File: src/rtl/imem_loader.sv
// Boot loader: streams header/words/checksum into instruction memory; write strobe one cycle after each data transfer.
// Backpressure: in_ready is decoded from state only and drops in S_DONE/S_ERR until reload or reset.
module imem_loader #(
  parameter int          DEPTH     = 256,
  parameter logic [31:0] BASE_ADDR = 32'h0000_0000
) (
  input  logic        clk,
  input  logic        reset,
  input  logic        in_valid,
  input  logic [31:0] in_data,
  output logic        in_ready,
  input  logic        reload,
  output logic        imem_we,
  output logic [31:0] imem_addr,
  output logic [31:0] imem_wdata,
  output logic        cpu_reset,
  output logic        load_done,
  output logic        load_error,
  output logic [31:0] words_loaded
);

  typedef enum logic [2:0] {
    S_HDR,
    S_DATA,
    S_CHK,
    S_DONE,
    S_ERR
  } state_t;

  localparam logic [31:0] DEPTH_W = 32'(DEPTH);

  state_t      state;
  logic [31:0] count;
  logic [31:0] csum;
  logic [31:0] ptr;
  logic        xfer;

  assign in_ready = (state == S_HDR) || (state == S_DATA) || (state == S_CHK);
  assign xfer     = in_valid && in_ready;

  always_ff @(posedge clk) begin
    if (reset) begin
      state        <= S_HDR;
      count        <= '0;
      csum         <= '0;
      ptr          <= BASE_ADDR;
      imem_we      <= 1'b0;
      imem_addr    <= BASE_ADDR;
      imem_wdata   <= '0;
      cpu_reset    <= 1'b1;
      load_done    <= 1'b0;
      load_error   <= 1'b0;
      words_loaded <= '0;
    end else begin
      imem_we <= 1'b0;
      case (state)
        S_HDR: begin
          if (xfer) begin
            count        <= in_data;
            csum         <= in_data;
            words_loaded <= '0;
            ptr          <= BASE_ADDR;
            if (in_data > DEPTH_W) begin
              state      <= S_ERR;
              load_error <= 1'b1;
            end else if (in_data == 32'd0) begin
              state <= S_CHK;
            end else begin
              state <= S_DATA;
            end
          end
        end
        S_DATA: begin
          if (xfer) begin
            imem_we      <= 1'b1;
            imem_addr    <= ptr;
            imem_wdata   <= in_data;
            ptr          <= ptr + 32'd4;
            csum         <= csum ^ in_data;
            words_loaded <= words_loaded + 32'd1;
            if (words_loaded + 32'd1 == count) state <= S_CHK;
          end
        end
        S_CHK: begin
          // The checksum word is compared only; it never reaches memory.
          if (xfer) begin
            if (in_data == csum) begin
              state     <= S_DONE;
              load_done <= 1'b1;
              cpu_reset <= 1'b0;
            end else begin
              state      <= S_ERR;
              load_error <= 1'b1;
            end
          end
        end
        S_DONE: begin
          if (reload) begin
            state     <= S_HDR;
            load_done <= 1'b0;
            cpu_reset <= 1'b1;
          end
        end
        S_ERR: begin
          if (reload) begin
            state      <= S_HDR;
            load_error <= 1'b0;
          end
        end
        default: state <= S_HDR;
      endcase
    end
  end

endmodule

File: config.mk
export PLATFORM = ihp-sg13g2
export DESIGN_NAME = imem_loader
export DESIGN_NICKNAME = d
export VERILOG_FILES = /design/src/rtl/imem_loader.sv
export SDC_FILE = /design/constraint.sdc
export NUM_CORES = 1
export LEC_CHECK = 0
export ABC_AREA = 1
export BUFFER_PORTS_ARGS = -buffer_cell sg13g2_buf_4
export CORE_ASPECT_RATIO = 1.2
export CORE_MARGIN = 20
export CORE_UTILIZATION = 45
export CTS_CLUSTER_DIAMETER = 80
export DETAILED_ROUTE_END_ITERATION = 16
export PLACE_DENSITY = 0.63
export SETUP_SLACK_MARGIN = 0.4
export SLEW_MARGIN = 20
export SYNTH_ARGS = -nofsm -noshare
export SYNTH_HDL_FRONTEND = slang
export SYNTH_SLANG_ARGS = --single-unit
File: constraint.sdc
create_clock -name clk -period 3.4 [get_ports clk]
set_clock_uncertainty 0.1 [all_clocks]
set_input_delay 0.17 -clock clk [delete_from_list [all_inputs] [get_ports clk]]
set_output_delay 0.17 -clock clk [all_outputs]
set_load 0.005 [all_outputs]
==> results.py, run 1 <==
metrics = {
    "power_and_ir_drop": {
        "p_int_w": 0.00558,
        "p_sw_share_pct": 21.7,
        "p_leak_nw": 1090,
        "vdd_ir_drop_max_mv": 8.14,
        "combPwrFrac_pct": 17.2,
        "power.density_mw_per_mm2": 299,
        "power_frac_seq_pct": 53.5,
        "clkPwrFrac_pct": 29.4,
        "switchingPower_w": 0.00154,
    },
    "finish": {
        "nets": 1669,
        "stdcell_count": 1634,
        "drive_gt1_share_pct": 14.1,
        "final_cell_mix": "195 x tiehi, 193 x dfrbpq_1, 145 x inv_1, 139 x nand2_1, 136 x buf_4",
        "layout_commonest_cell": "tiehi",
        "antenna_cells": 0,
        "area_growth_pct": 32.8,
    },
    "clock_tree": {
        "insertion_delay_ns": 0.37,
        "clkSinkCount": 195,
        "cts_buffer_depth": 3,
        "h-tree-depth": 5,
        "tritoncts": "done",
        "clk_pin_slew_ns": 0.03,
        "root_buffer": "buf_8",
        "numCtsBuffers": 49,
    },
    "global_routing": {
        "grt_overflow": 0,
        "grt-busiest-layer": "Metal2",
        "track_usage_pct": 8.62,
        "grt_max_degree": 17,
        "grtUsagemetal3_pct": 12.9,
        "grt.metal2_usage_pct": 22.2,
        "grt_pass1_vias": 8819,
        "use_metal4_pct": 0.385,
        "antenna_found_initial": 0,
        "grt_pass1_wl_um": 57600,
    },
    "placed_design": {
        "gp_congestion": 0.508,
        "dp_cells": 1523,
        "io_buffers": 134,
        "dpl.hpwl_um": 29400,
    },
    "worst_setup_path": {
        "cp_top_family": "simple AND/OR/NAND/NOR gates",
        "critPathBufInv": 0,
        "crit_arrival_ns": 3.15,
        "critPathMaxStageDelay_ns": 0.22,
        "path_cells": "nand2_2 -> nor3_2 -> nand4_1 -> nor3_2 -> nand4_1 -> nor3_2 -> nand4_1 -> nor3_2 -> nand4_1 -> nor2_2 -> xnor2_1 -> xnor2_1 -> nand2_1 -> nor2_2 -> nand3_1 -> nand2_2 -> nand2_2 -> nand2_2 -> nor2b_2",
        "worst_setup_path_start_kind": "register",
        "critPathCaptureType": "register",
        "slowest_stage": "dfrbpq_2",
        "cp_max_fo": 6,
        "worstSetupPathType": "register to register",
        "worstPathRequired_ns": 3.55,
    },
    "drt": {
        "drt-metal2-wl_um": 20600,
        "first_pass_iters": 5,
        "drc": 0,
        "ant_nets": 0,
        "wl_metal3_um": 15300,
        "metal4_length_um": 1380,
        "wirelength_um": 37300,
        "via_count": 8805,
        "drt_iter0_markers": 371,
        "viasPerCell": 5.39,
        "wl_per_cell_um": 22.9,
    },
    "floorplan": {
        "core_mm2": 0.0392,
        "io_pins": 137,
        "dieArea_mm2": 0.0575,
        "initial_utilization_pct": 45.8,
        "taps": 0,
        "die_h_um": 259,
        "die_w_um": 222,
        "fp-row-count": 57,
    },
    "yosys": {
        "ys_warn_count": 1,
        "ys_seq_elements": 195,
        "postSynthCellCount": 1174,
        "synthesis.area_mm2": 0.0179,
        "synth.avg_cell_area_um2": 15.3,
        "ys_seq_area_share_pct": 53.2,
        "synth_cell_types": 29,
    },
    "timing": {
        "tightest_slew_ns": 0.467,
        "drv_fanout": 1,
        "max_slew_margin_pct": 81.4,
        "hold_violations": 0,
        "fmax_mhz": 334,
        "setup_viol": 0,
        "min_period_ns": 2.99,
        "rsz0062_at_grt": "yes",
        "finalCritPeriodShare_pct": 88.1,
        "slew_violations": 0,
        "tns_ns": 0,
    },
    "run": {
        "cap_violations": 0,
    },
    "outcome": {
        "outcome": "complete, but fails checks",
        "violations": "fanout limit",
    },
    "hold_path": {
        "min_path_type": "input port to register",
    },
}
cells in the mapped netlist:
library cell / number / share of area [%]
nand4_1: 14 / 0.85
inv_1: 143 / 4.3
nor2b_2: 1 / 0.071
o21ai_1: 135 / 6.8
nor2_2: 2 / 0.12
xor2_1: 34 / 2.8
a221oi_1: 8 / 0.65
and2_1: 1 / 0.051
a22oi_1: 25 / 1.5
a21oi_1: 103 / 5.2
tiehi: 1 / 0.040
nor3_2: 5 / 0.46
nand2_2: 9 / 0.55
tielo: 1 / 0.040
buf_8: 1 / 0.13
nor4_1: 13 / 0.79
dfrbpq_1: 195 / 53
a21o_1: 1 / 0.071
nor2_1: 85 / 3.4
nand2_1: 146 / 5.9
nor2b_1: 6 / 0.30
nor3_1: 25 / 1.3
nand3b_1: 3 / 0.21
inv_2: 1 / 0.040
buf_2: 1 / 0.051
buf_1: 65 / 2.6
nand2b_1: 6 / 0.30
xnor2_1: 29 / 2.3
nand3_1: 115 / 5.8
path summary, 6_finish.rpt:
path | from | to | slack [ns] | cells after the start
max | words_loaded[0] | state[1] | 0.41 | 19
max reg2reg | words_loaded[0] | state[1] | 0.41 | 19
min | in_valid | state[0] | 0.13 | 5
min reg2reg | ptr[3] | ptr[3] | 0.19 | 2
cell type report:
| type | count | area, um^2 |
|---|---|---|
| fillers | 2120 | 15400 |
| inverters | 144 | 787 |
| clock buffers | 49 | 1500 |
| repair buffers | 280 | 3330 |
| flip-flops and latches | 195 | 9560 |
| tie cells | 197 | 1430 |
| multi-input cells | 766 | 7200 |
| clock inverters | 3 | 16.3 |
flip-flops by register name, indices dropped and copies added (netlist names):
signal / cells
load_done: 1
imem_addr: 30
state: 3
imem_wdata: 32
csum: 32
words_loaded: 32
load_error: 1
count: 32
imem_we: 1
ptr: 30
cpu_reset: 1
through the flow:
stage | util (%) | setup slack (ns) | hold WS [ns] | cell area (um^2) | power, W
3_5_place_dp | 54.7 | 0.281 | 0.189 | 21400 | 0.00503
3_3_place_gp | 54.7 | 0.382 | 0.188 | 21400 | 0.00500
4_1_cts | 60.0 | 0.379 | 0.109 | 23500 | 0.00716
6_report | 60.8 | 0.405 | 0.127 | 23800 | 0.00713
5_1_grt | 60.8 | 0.172 | 0.141 | 23800 | 0.00744
2_1_floorplan | - | 0.740 | 0.170 | 19400 | 0.00452
power groups by stage:
stage	Clock [W]	Sequential, W	Combinational, W
final	0.00209	0.00381	0.00123
after global routing	0.00222	0.00383	0.00138
after CTS	0.00213	0.00381	0.00123
after detailed placement	0	0.00384	0.00119
after global placement	0	0.00383	0.00118
after floorplan	0	0.00379	0.000728
worst min-delay path, stage by stage:
cell	delay [ns]
buf_4	0.06
inv_1	0.07
a21oi_1	0.13
o21ai_1	0.10
nor2_1	0.04
layer usage:
layer	vias up	part of all wire, %
Metal4	0	3.7
Metal1	4786	-
Metal5	-	0
Metal3	168	41
Metal2	3851	55
logic make-up after synthesis:
logic type,after synthesis,synth area share (%)
xor gates and xnor gates,63,5.10
and+or+nand+nor,431,20.1
buffers and inverters,211,7.19
other,2,0.0809
DFF,195,53.2
AOI/OAI and AO/OA,272,14.3
what timing repair did:
action / in CTS / in global routing
pin swaps: 3 / 21
gates resized for setup: 1 / 25
cloned: 0 / 0
setup endpoints to repair: 3 / 7
hold buffers: 34 / 0
endpoints found under the hold margin: 93 / 0
setup buffers: 2 / 23
(Power assumes the default switching activity.)
==> run 2, diff against run 1 <==
--- a/config.mk
+++ b/config.mk
@@ -12,7 +12,7 @@
 export CORE_UTILIZATION = 45
 export CTS_CLUSTER_DIAMETER = 80
 export DETAILED_ROUTE_END_ITERATION = 16
-export PLACE_DENSITY = 0.63
+export PLACE_DENSITY = 0.77
 export SETUP_SLACK_MARGIN = 0.4
 export SLEW_MARGIN = 20
 export SYNTH_ARGS = -nofsm -noshare
==> constraint.sdc (replaced) <==
create_clock -name clk -period 3.4 [get_ports clk]
set_clock_uncertainty 0.1 [all_clocks]
set_input_delay 0.68 -clock clk [delete_from_list [all_inputs] [get_ports clk]]
set_output_delay 0.68 -clock clk [all_outputs]
set_load 0.005 [all_outputs]
==> run 2 against run 1 <==
Effect of this change: the flow still finishes with violations (fanout limit); design area fell by 2.0%; routed wire length rose by 2.6%; count of clock-buffer cells in the layout did not move; non-clock buffer count fell by 22; register-to-register slack improved by 0.07 ns; highest routed layer unchanged.
==> results.py, run 2 (same netlist as run 1, synthesis figures left out) <==
metrics = {
    "timing": {
        "tns_ns": 0,
        "tightest_slew_ns": 0.596,
        "layout_setup_ws_ns": 0.475,
        "setup_viol": 0,
        "hold_violations": 0,
        "drv_fanout": 1,
        "min_period_ns": 2.93,
        "holdWs_ns": 0.199,
        "max_slew_margin_pct": 76.2,
        "finalCritPeriodShare_pct": 86.0,
        "slew_violations": 0,
        "fmax_mhz": 342,
        "rsz0062_at_grt": "yes",
    },
    "worst_setup_path": {
        "worst_setup_path_start_kind": "register",
        "r2r_setup_slack_ns": 0.47,
        "worstPathRequired_ns": 3.55,
        "critPathCaptureType": "register",
        "worstSetupPathType": "register to register",
        "r2r.worst_path.cells": 26,
        "crit_arrival_ns": 3.07,
        "cp_max_fo": 6,
        "r2r-start": "words_loaded[0]",
        "r2r-end": "state[1]",
    },
    "clock_tree": {
        "numCtsBuffers": 49,
        "clk_pin_slew_ns": 0.03,
        "cts_hold_buf": 0,
        "tritoncts": "done",
        "clkSinkCount": 195,
        "insertion_delay_ns": 0.38,
        "h-tree-depth": 5,
        "root_buffer": "buf_8",
        "cts_buffer_depth": 3,
    },
    "placed_design": {
        "gp_congestion": 0.505,
        "post-place-ws_ns": 0.0606,
        "dpl.hpwl_um": 29600,
        "io_buffers": 134,
    },
    "finish": {
        "antenna_cells": 0,
        "final_cell_mix": "195 x tiehi, 191 x dfrbpq_1, 145 x inv_1, 139 x nand2_1, 135 x o21ai_1",
        "final_core_util_pct": 59.6,
        "drive_gt1_share_pct": 14.3,
        "area_growth_pct": 30.1,
        "num-fill-cells": 2085,
        "layout_commonest_cell": "tiehi",
        "nets": 1647,
        "multiInputGateArea_mm2": 0.00720,
        "regArea_mm2": 0.00956,
    },
    "floorplan": {
        "core_mm2": 0.0392,
        "taps": 0,
        "io_pins": 137,
        "die_h_um": 259,
        "die_w_um": 222,
        "dieArea_mm2": 0.0575,
        "initial_utilization_pct": 45.8,
        "fp-row-count": 57,
    },
    "drt": {
        "wl_per_cell_um": 23.8,
        "drt_iter0_markers": 514,
        "first_pass_iters": 4,
        "drc": 0,
        "wirelength_um": 38300,
        "viasPerCell": 5.57,
        "via_count": 8977,
        "ant_nets": 0,
    },
    "power_and_ir_drop": {
        "p_int_w": 0.00557,
        "vdd_ir_drop_max_mv": 7.31,
        "switchingPower_w": 0.00157,
        "clkPwrFrac_pct": 29.5,
        "p_sw_share_pct": 22.0,
        "combPwrFrac_pct": 17.0,
        "power.total_w": 0.00714,
        "p_leak_nw": 1130,
        "power_frac_seq_pct": 53.5,
        "power.density_mw_per_mm2": 306,
    },
    "global_routing": {
        "grt_max_degree": 17,
        "grt_pass1_vias": 8928,
        "use_metal4_pct": 0.431,
        "grt.metal2_usage_pct": 23.1,
        "grt_pass1_wl_um": 58600,
        "grt_overflow": 0,
        "grt-busiest-layer": "Metal2",
        "grtUsagemetal3_pct": 12.8,
        "antenna_found_initial": 0,
        "track_usage_pct": 8.80,
    },
    "hold_path": {
        "min_path_type": "register to register",
        "hold_path_depth": 2,
        "holdPathEnd": "ptr[3]",
        "hold_start": "ptr[3]",
    },
    "run": {
        "cap_violations": 0,
    },
    "outcome": {
        "violations": "fanout limit",
        "outcome": "complete, but fails checks",
    },
}
[run 2: cell types whose count changed in the layout (fill, tap and decap cells not counted), sizes merged]
| cell | previous run | this run |
|---|---|---|
| dlygate4sd3 | 34 | 0 |
| buf | 295 | 307 |
[run 2: through the flow]
stage	instances	cell area [um^2]
2_1_floorplan	1369	19400
3_3_place_gp	1524	21400
3_5_place_dp	1524	21400
4_1_cts	1588	23100
5_1_grt	1612	23400
6_report	1612	23400
[run 2: cell type report]
| cell class | instances | share of cell area (%) |
|---|---|---|
| inverters | 144 | 3.37 |
| multi-input cells | 766 | 30.8 |
| clock buffers | 49 | 6.44 |
| clock inverters | 3 | 0.0699 |
| repair buffers | 258 | 12.2 |
| tie cells | 197 | 6.12 |
| flip-flops and latches | 195 | 40.9 |
[run 2: worst max-delay path by stage]
stage / start / endpoint / slack (ns) / cells past startpoint
3_3_place_gp: words_loaded[0] / state[1] / 0.23 / 21
2_1_floorplan: words_loaded[0] / state[1] / 0.74 / 22
3_5_place_dp: words_loaded[0] / state[1] / 0.06 / 21
6_report: words_loaded[0] / state[1] / 0.47 / 26
5_1_grt: words_loaded[0] / state[1] / 0.15 / 22
4_1_cts: words_loaded[1] / state[1] / 0.40 / 21
[run 2: per-layer routing]
layer	wire, um	part of all wire, %
Metal2	21000	55
Metal3	15600	41
Metal4	1700	4.4
Metal5	0	0
[run 2: power groups by stage]
| stage | combinational, W | clock, W | sequential (W) |
|---|---|---|---|
| global route | 0.00136 | 0.00223 | 0.00384 |
| detailed placement | 0.00119 | 0 | 0.00384 |
| global placement | 0.00116 | 0 | 0.00383 |
| floorplan | 0.000728 | 0 | 0.00379 |
| finish | 0.00121 | 0.00211 | 0.00381 |
| CTS | 0.00120 | 0.00213 | 0.00382 |
[run 2: critical path, stage by stage (launching register included)]
cell and delay [ns]:
dfrbpq_2 0.22, nand2_2 0.07, nor3_2 0.09, nand4_1 0.17
nor3_2 0.15, nand4_1 0.14, buf_1 0.10, buf_1 0.06
buf_2 0.07, buf_1 0.06, buf_1 0.06, buf_2 0.09
nand2_2 0.04, nand2_2 0.06, xnor2_1 0.09, nor2b_2 0.13
nand3_1 0.10, nor3_2 0.10, nand3_1 0.13, nor3_2 0.11
nand3_1 0.12, nor3_2 0.10, nand3_1 0.15, nand2_2 0.07
nand2_2 0.07, nand2_2 0.04, nor2b_2 0.10
[run 2: timing repair]
item	CTS	global route
setup buffers	12	24
pin swaps	7	21
gates resized for setup	2	26
setup endpoints to repair	2	7
==> run 3, diff against run 2 <==
--- a/config.mk
+++ b/config.mk
@@ -9,10 +9,10 @@
 export BUFFER_PORTS_ARGS = -buffer_cell sg13g2_buf_4
 export CORE_ASPECT_RATIO = 1.2
 export CORE_MARGIN = 20
-export CORE_UTILIZATION = 45
+export CORE_UTILIZATION = 39
 export CTS_CLUSTER_DIAMETER = 80
 export DETAILED_ROUTE_END_ITERATION = 16
-export PLACE_DENSITY = 0.77
+export PLACE_DENSITY = 0.7
 export SETUP_SLACK_MARGIN = 0.4
 export SLEW_MARGIN = 20
 export SYNTH_ARGS = -nofsm -noshare
==> run 3 against run 2 <==
Effect of this change: the run still ends with fanout limit unresolved; global-route usage down 1.2 points; sequential power barely moved; sequential cell count unchanged; routed wire length is 5.4% higher; critical endpoint is now ptr[5]; largest cell class unchanged.
==> results.py, run 3 (same netlist as run 1, synthesis figures left out) <==
metrics = {
    "outcome": {
        "outcome": "complete, but fails checks",
        "violations": "fanout limit",
    },
    "placed_design": {
        "post-place-ws_ns": 0.215,
        "gp_congestion": 0.499,
        "dpl.hpwl_um": 30100,
        "io_buffers": 134,
        "dp_cells": 1530,
    },
    "floorplan": {
        "die_w_um": 236,
        "initial_utilization_pct": 39.8,
        "die_h_um": 275,
        "io_pins": 137,
        "dieArea_mm2": 0.0648,
        "taps": 0,
        "fp-row-count": 61,
        "core_mm2": 0.0450,
    },
    "global_routing": {
        "antenna_found_initial": 0,
        "grt_pass1_wl_um": 58000,
        "track_usage_pct": 7.65,
        "grt_max_degree": 17,
        "grt_overflow": 0,
        "grt_pass1_vias": 8898,
    },
    "clock_tree": {
        "tritoncts": "done",
        "numCtsBuffers": 49,
        "root_buffer": "buf_8",
        "cts_hold_buf": 0,
        "clkSinkCount": 195,
        "cts_buffer_depth": 3,
        "clk_pin_slew_ns": 0.03,
        "insertion_delay_ns": 0.38,
        "h-tree-depth": 5,
    },
    "power_and_ir_drop": {
        "clkPwrFrac_pct": 29.5,
        "combPwrFrac_pct": 17.0,
        "p_leak_nw": 1450,
        "switchingPower_w": 0.00156,
        "power_frac_seq_pct": 53.5,
        "power.density_mw_per_mm2": 296,
        "vdd_ir_drop_max_mv": 9.01,
        "p_int_w": 0.00557,
        "p_sw_share_pct": 21.9,
    },
    "drt": {
        "drc": 0,
        "wl_per_cell_um": 23.6,
        "via_count": 9435,
        "wirelength_um": 40400,
        "ant_nets": 0,
        "drt_iter0_markers": 540,
        "viasPerCell": 5.51,
        "first_pass_iters": 5,
    },
    "worst_setup_path": {
        "critPathMaxStageDelay_ns": 0.20,
        "crit_path_frequent_cell": "buf_1",
        "cp_max_fo": 2,
        "critPathBufInv": 33,
        "r2r-end": "ptr[5]",
        "r2r_setup_slack_ns": 0.23,
        "worst_setup_path_start_kind": "register",
        "crit_arrival_ns": 3.30,
        "worstPathRequired_ns": 3.53,
        "slowest_stage": "dfrbpq_2",
        "critPathCaptureType": "register",
        "cp_top_family": "buffers and inverters",
        "r2r-start": "ptr[4]",
        "r2r.worst_path.cells": 37,
        "worstSetupPathType": "register to register",
    },
    "timing": {
        "setup_viol": 0,
        "min_period_ns": 3.17,
        "fmax_mhz": 316,
        "tightest_slew_ns": 0.690,
        "hold_violations": 0,
        "slew_violations": 0,
        "max_slew_margin_pct": 72.5,
        "finalCritPeriodShare_pct": 93.2,
        "drv_fanout": 1,
        "layout_setup_ws_ns": 0.233,
        "rsz0062_at_grt": "yes",
        "tns_ns": 0,
    },
    "hold_path": {
        "holdPathEnd": "ptr[19]",
        "hold_path_depth": 2,
        "hold_start": "ptr[19]",
        "min_path_type": "register to register",
    },
    "finish": {
        "drive_gt1_share_pct": 13.7,
        "antenna_cells": 0,
        "nets": 1747,
        "final_cell_mix": "221 x buf_1, 195 x tiehi, 189 x dfrbpq_1, 142 x inv_1, 141 x nand2_1",
        "area_growth_pct": 34.3,
        "layout_commonest_cell": "buf_1",
        "stdcell_count": 1712,
    },
    "run": {
        "cap_violations": 0,
    },
}
## run 3: per-layer routing
| metal | wire length (um) | track usage [%] |
|---|---|---|
| Metal3 | 16700 | 11.9 |
| Metal2 | 21600 | 19.1 |
| Metal4 | 2170 | 0.298 |
| Metal5 | 6 | 0 |
## run 3: worst register-to-register path: cells and delay by family, from the launching register on
kind / cells / stage delay, ns
buf+inv: 33 / 2.38
simple gates: 4 / 0.34
flops: 1 / 0.20
## run 3: how the worst max path moves through the flow
stage                          startpoint       end  slack, ns  cells past startpoint
after floorplan           words_loaded[0]  state[1]       0.74                     22
after global placement    words_loaded[0]  state[1]       0.35                     21
after detailed placement  words_loaded[0]  state[1]       0.22                     21
after CTS                          ptr[2]   ptr[31]       0.42                     22
after global routing               ptr[4]    ptr[5]       0.03                     37
final                              ptr[4]    ptr[5]       0.23                     37
## run 3: what timing repair did
action | 4_1_cts | 5_1_grt
setup buffers | 3 | 127
resized for setup | 0 | 34
endpoints found under the setup margin | 2 | 7
pin swaps | 1 | 28
## run 3: area by class of cell
cell class,instances,area (um^2)
repair buffers,358,3580
inverters,144,800
multi-input cells,766,7200
fillers,2545,21000
clock inverters,3,16.3
clock buffers,49,1500
tie cells,197,1430
flip-flops and latches,195,9560
## run 3: power groups by stage
stage                     combinational (W)  sequential (W)  clock [W]
after global routing                0.00136         0.00384    0.00223
final                               0.00121         0.00381    0.00210
after global placement              0.00118         0.00383          0
after detailed placement            0.00120         0.00384          0
after floorplan                    0.000728         0.00379          0
after CTS                           0.00121         0.00382    0.00212
## run 3: through the flow
stage | util, % | total power (W) | hold WS (ns) | instance area [um^2]
finish | 53.5 | 0.00713 | 0.197 | 24100
global route | 53.5 | 0.00743 | 0.218 | 24100
CTS | 51.1 | 0.00715 | 0.201 | 23000
detailed placement | 47.7 | 0.00505 | 0.193 | 21500
global placement | 47.7 | 0.00501 | 0.190 | 21500
floorplan | - | 0.00452 | 0.172 | 19400
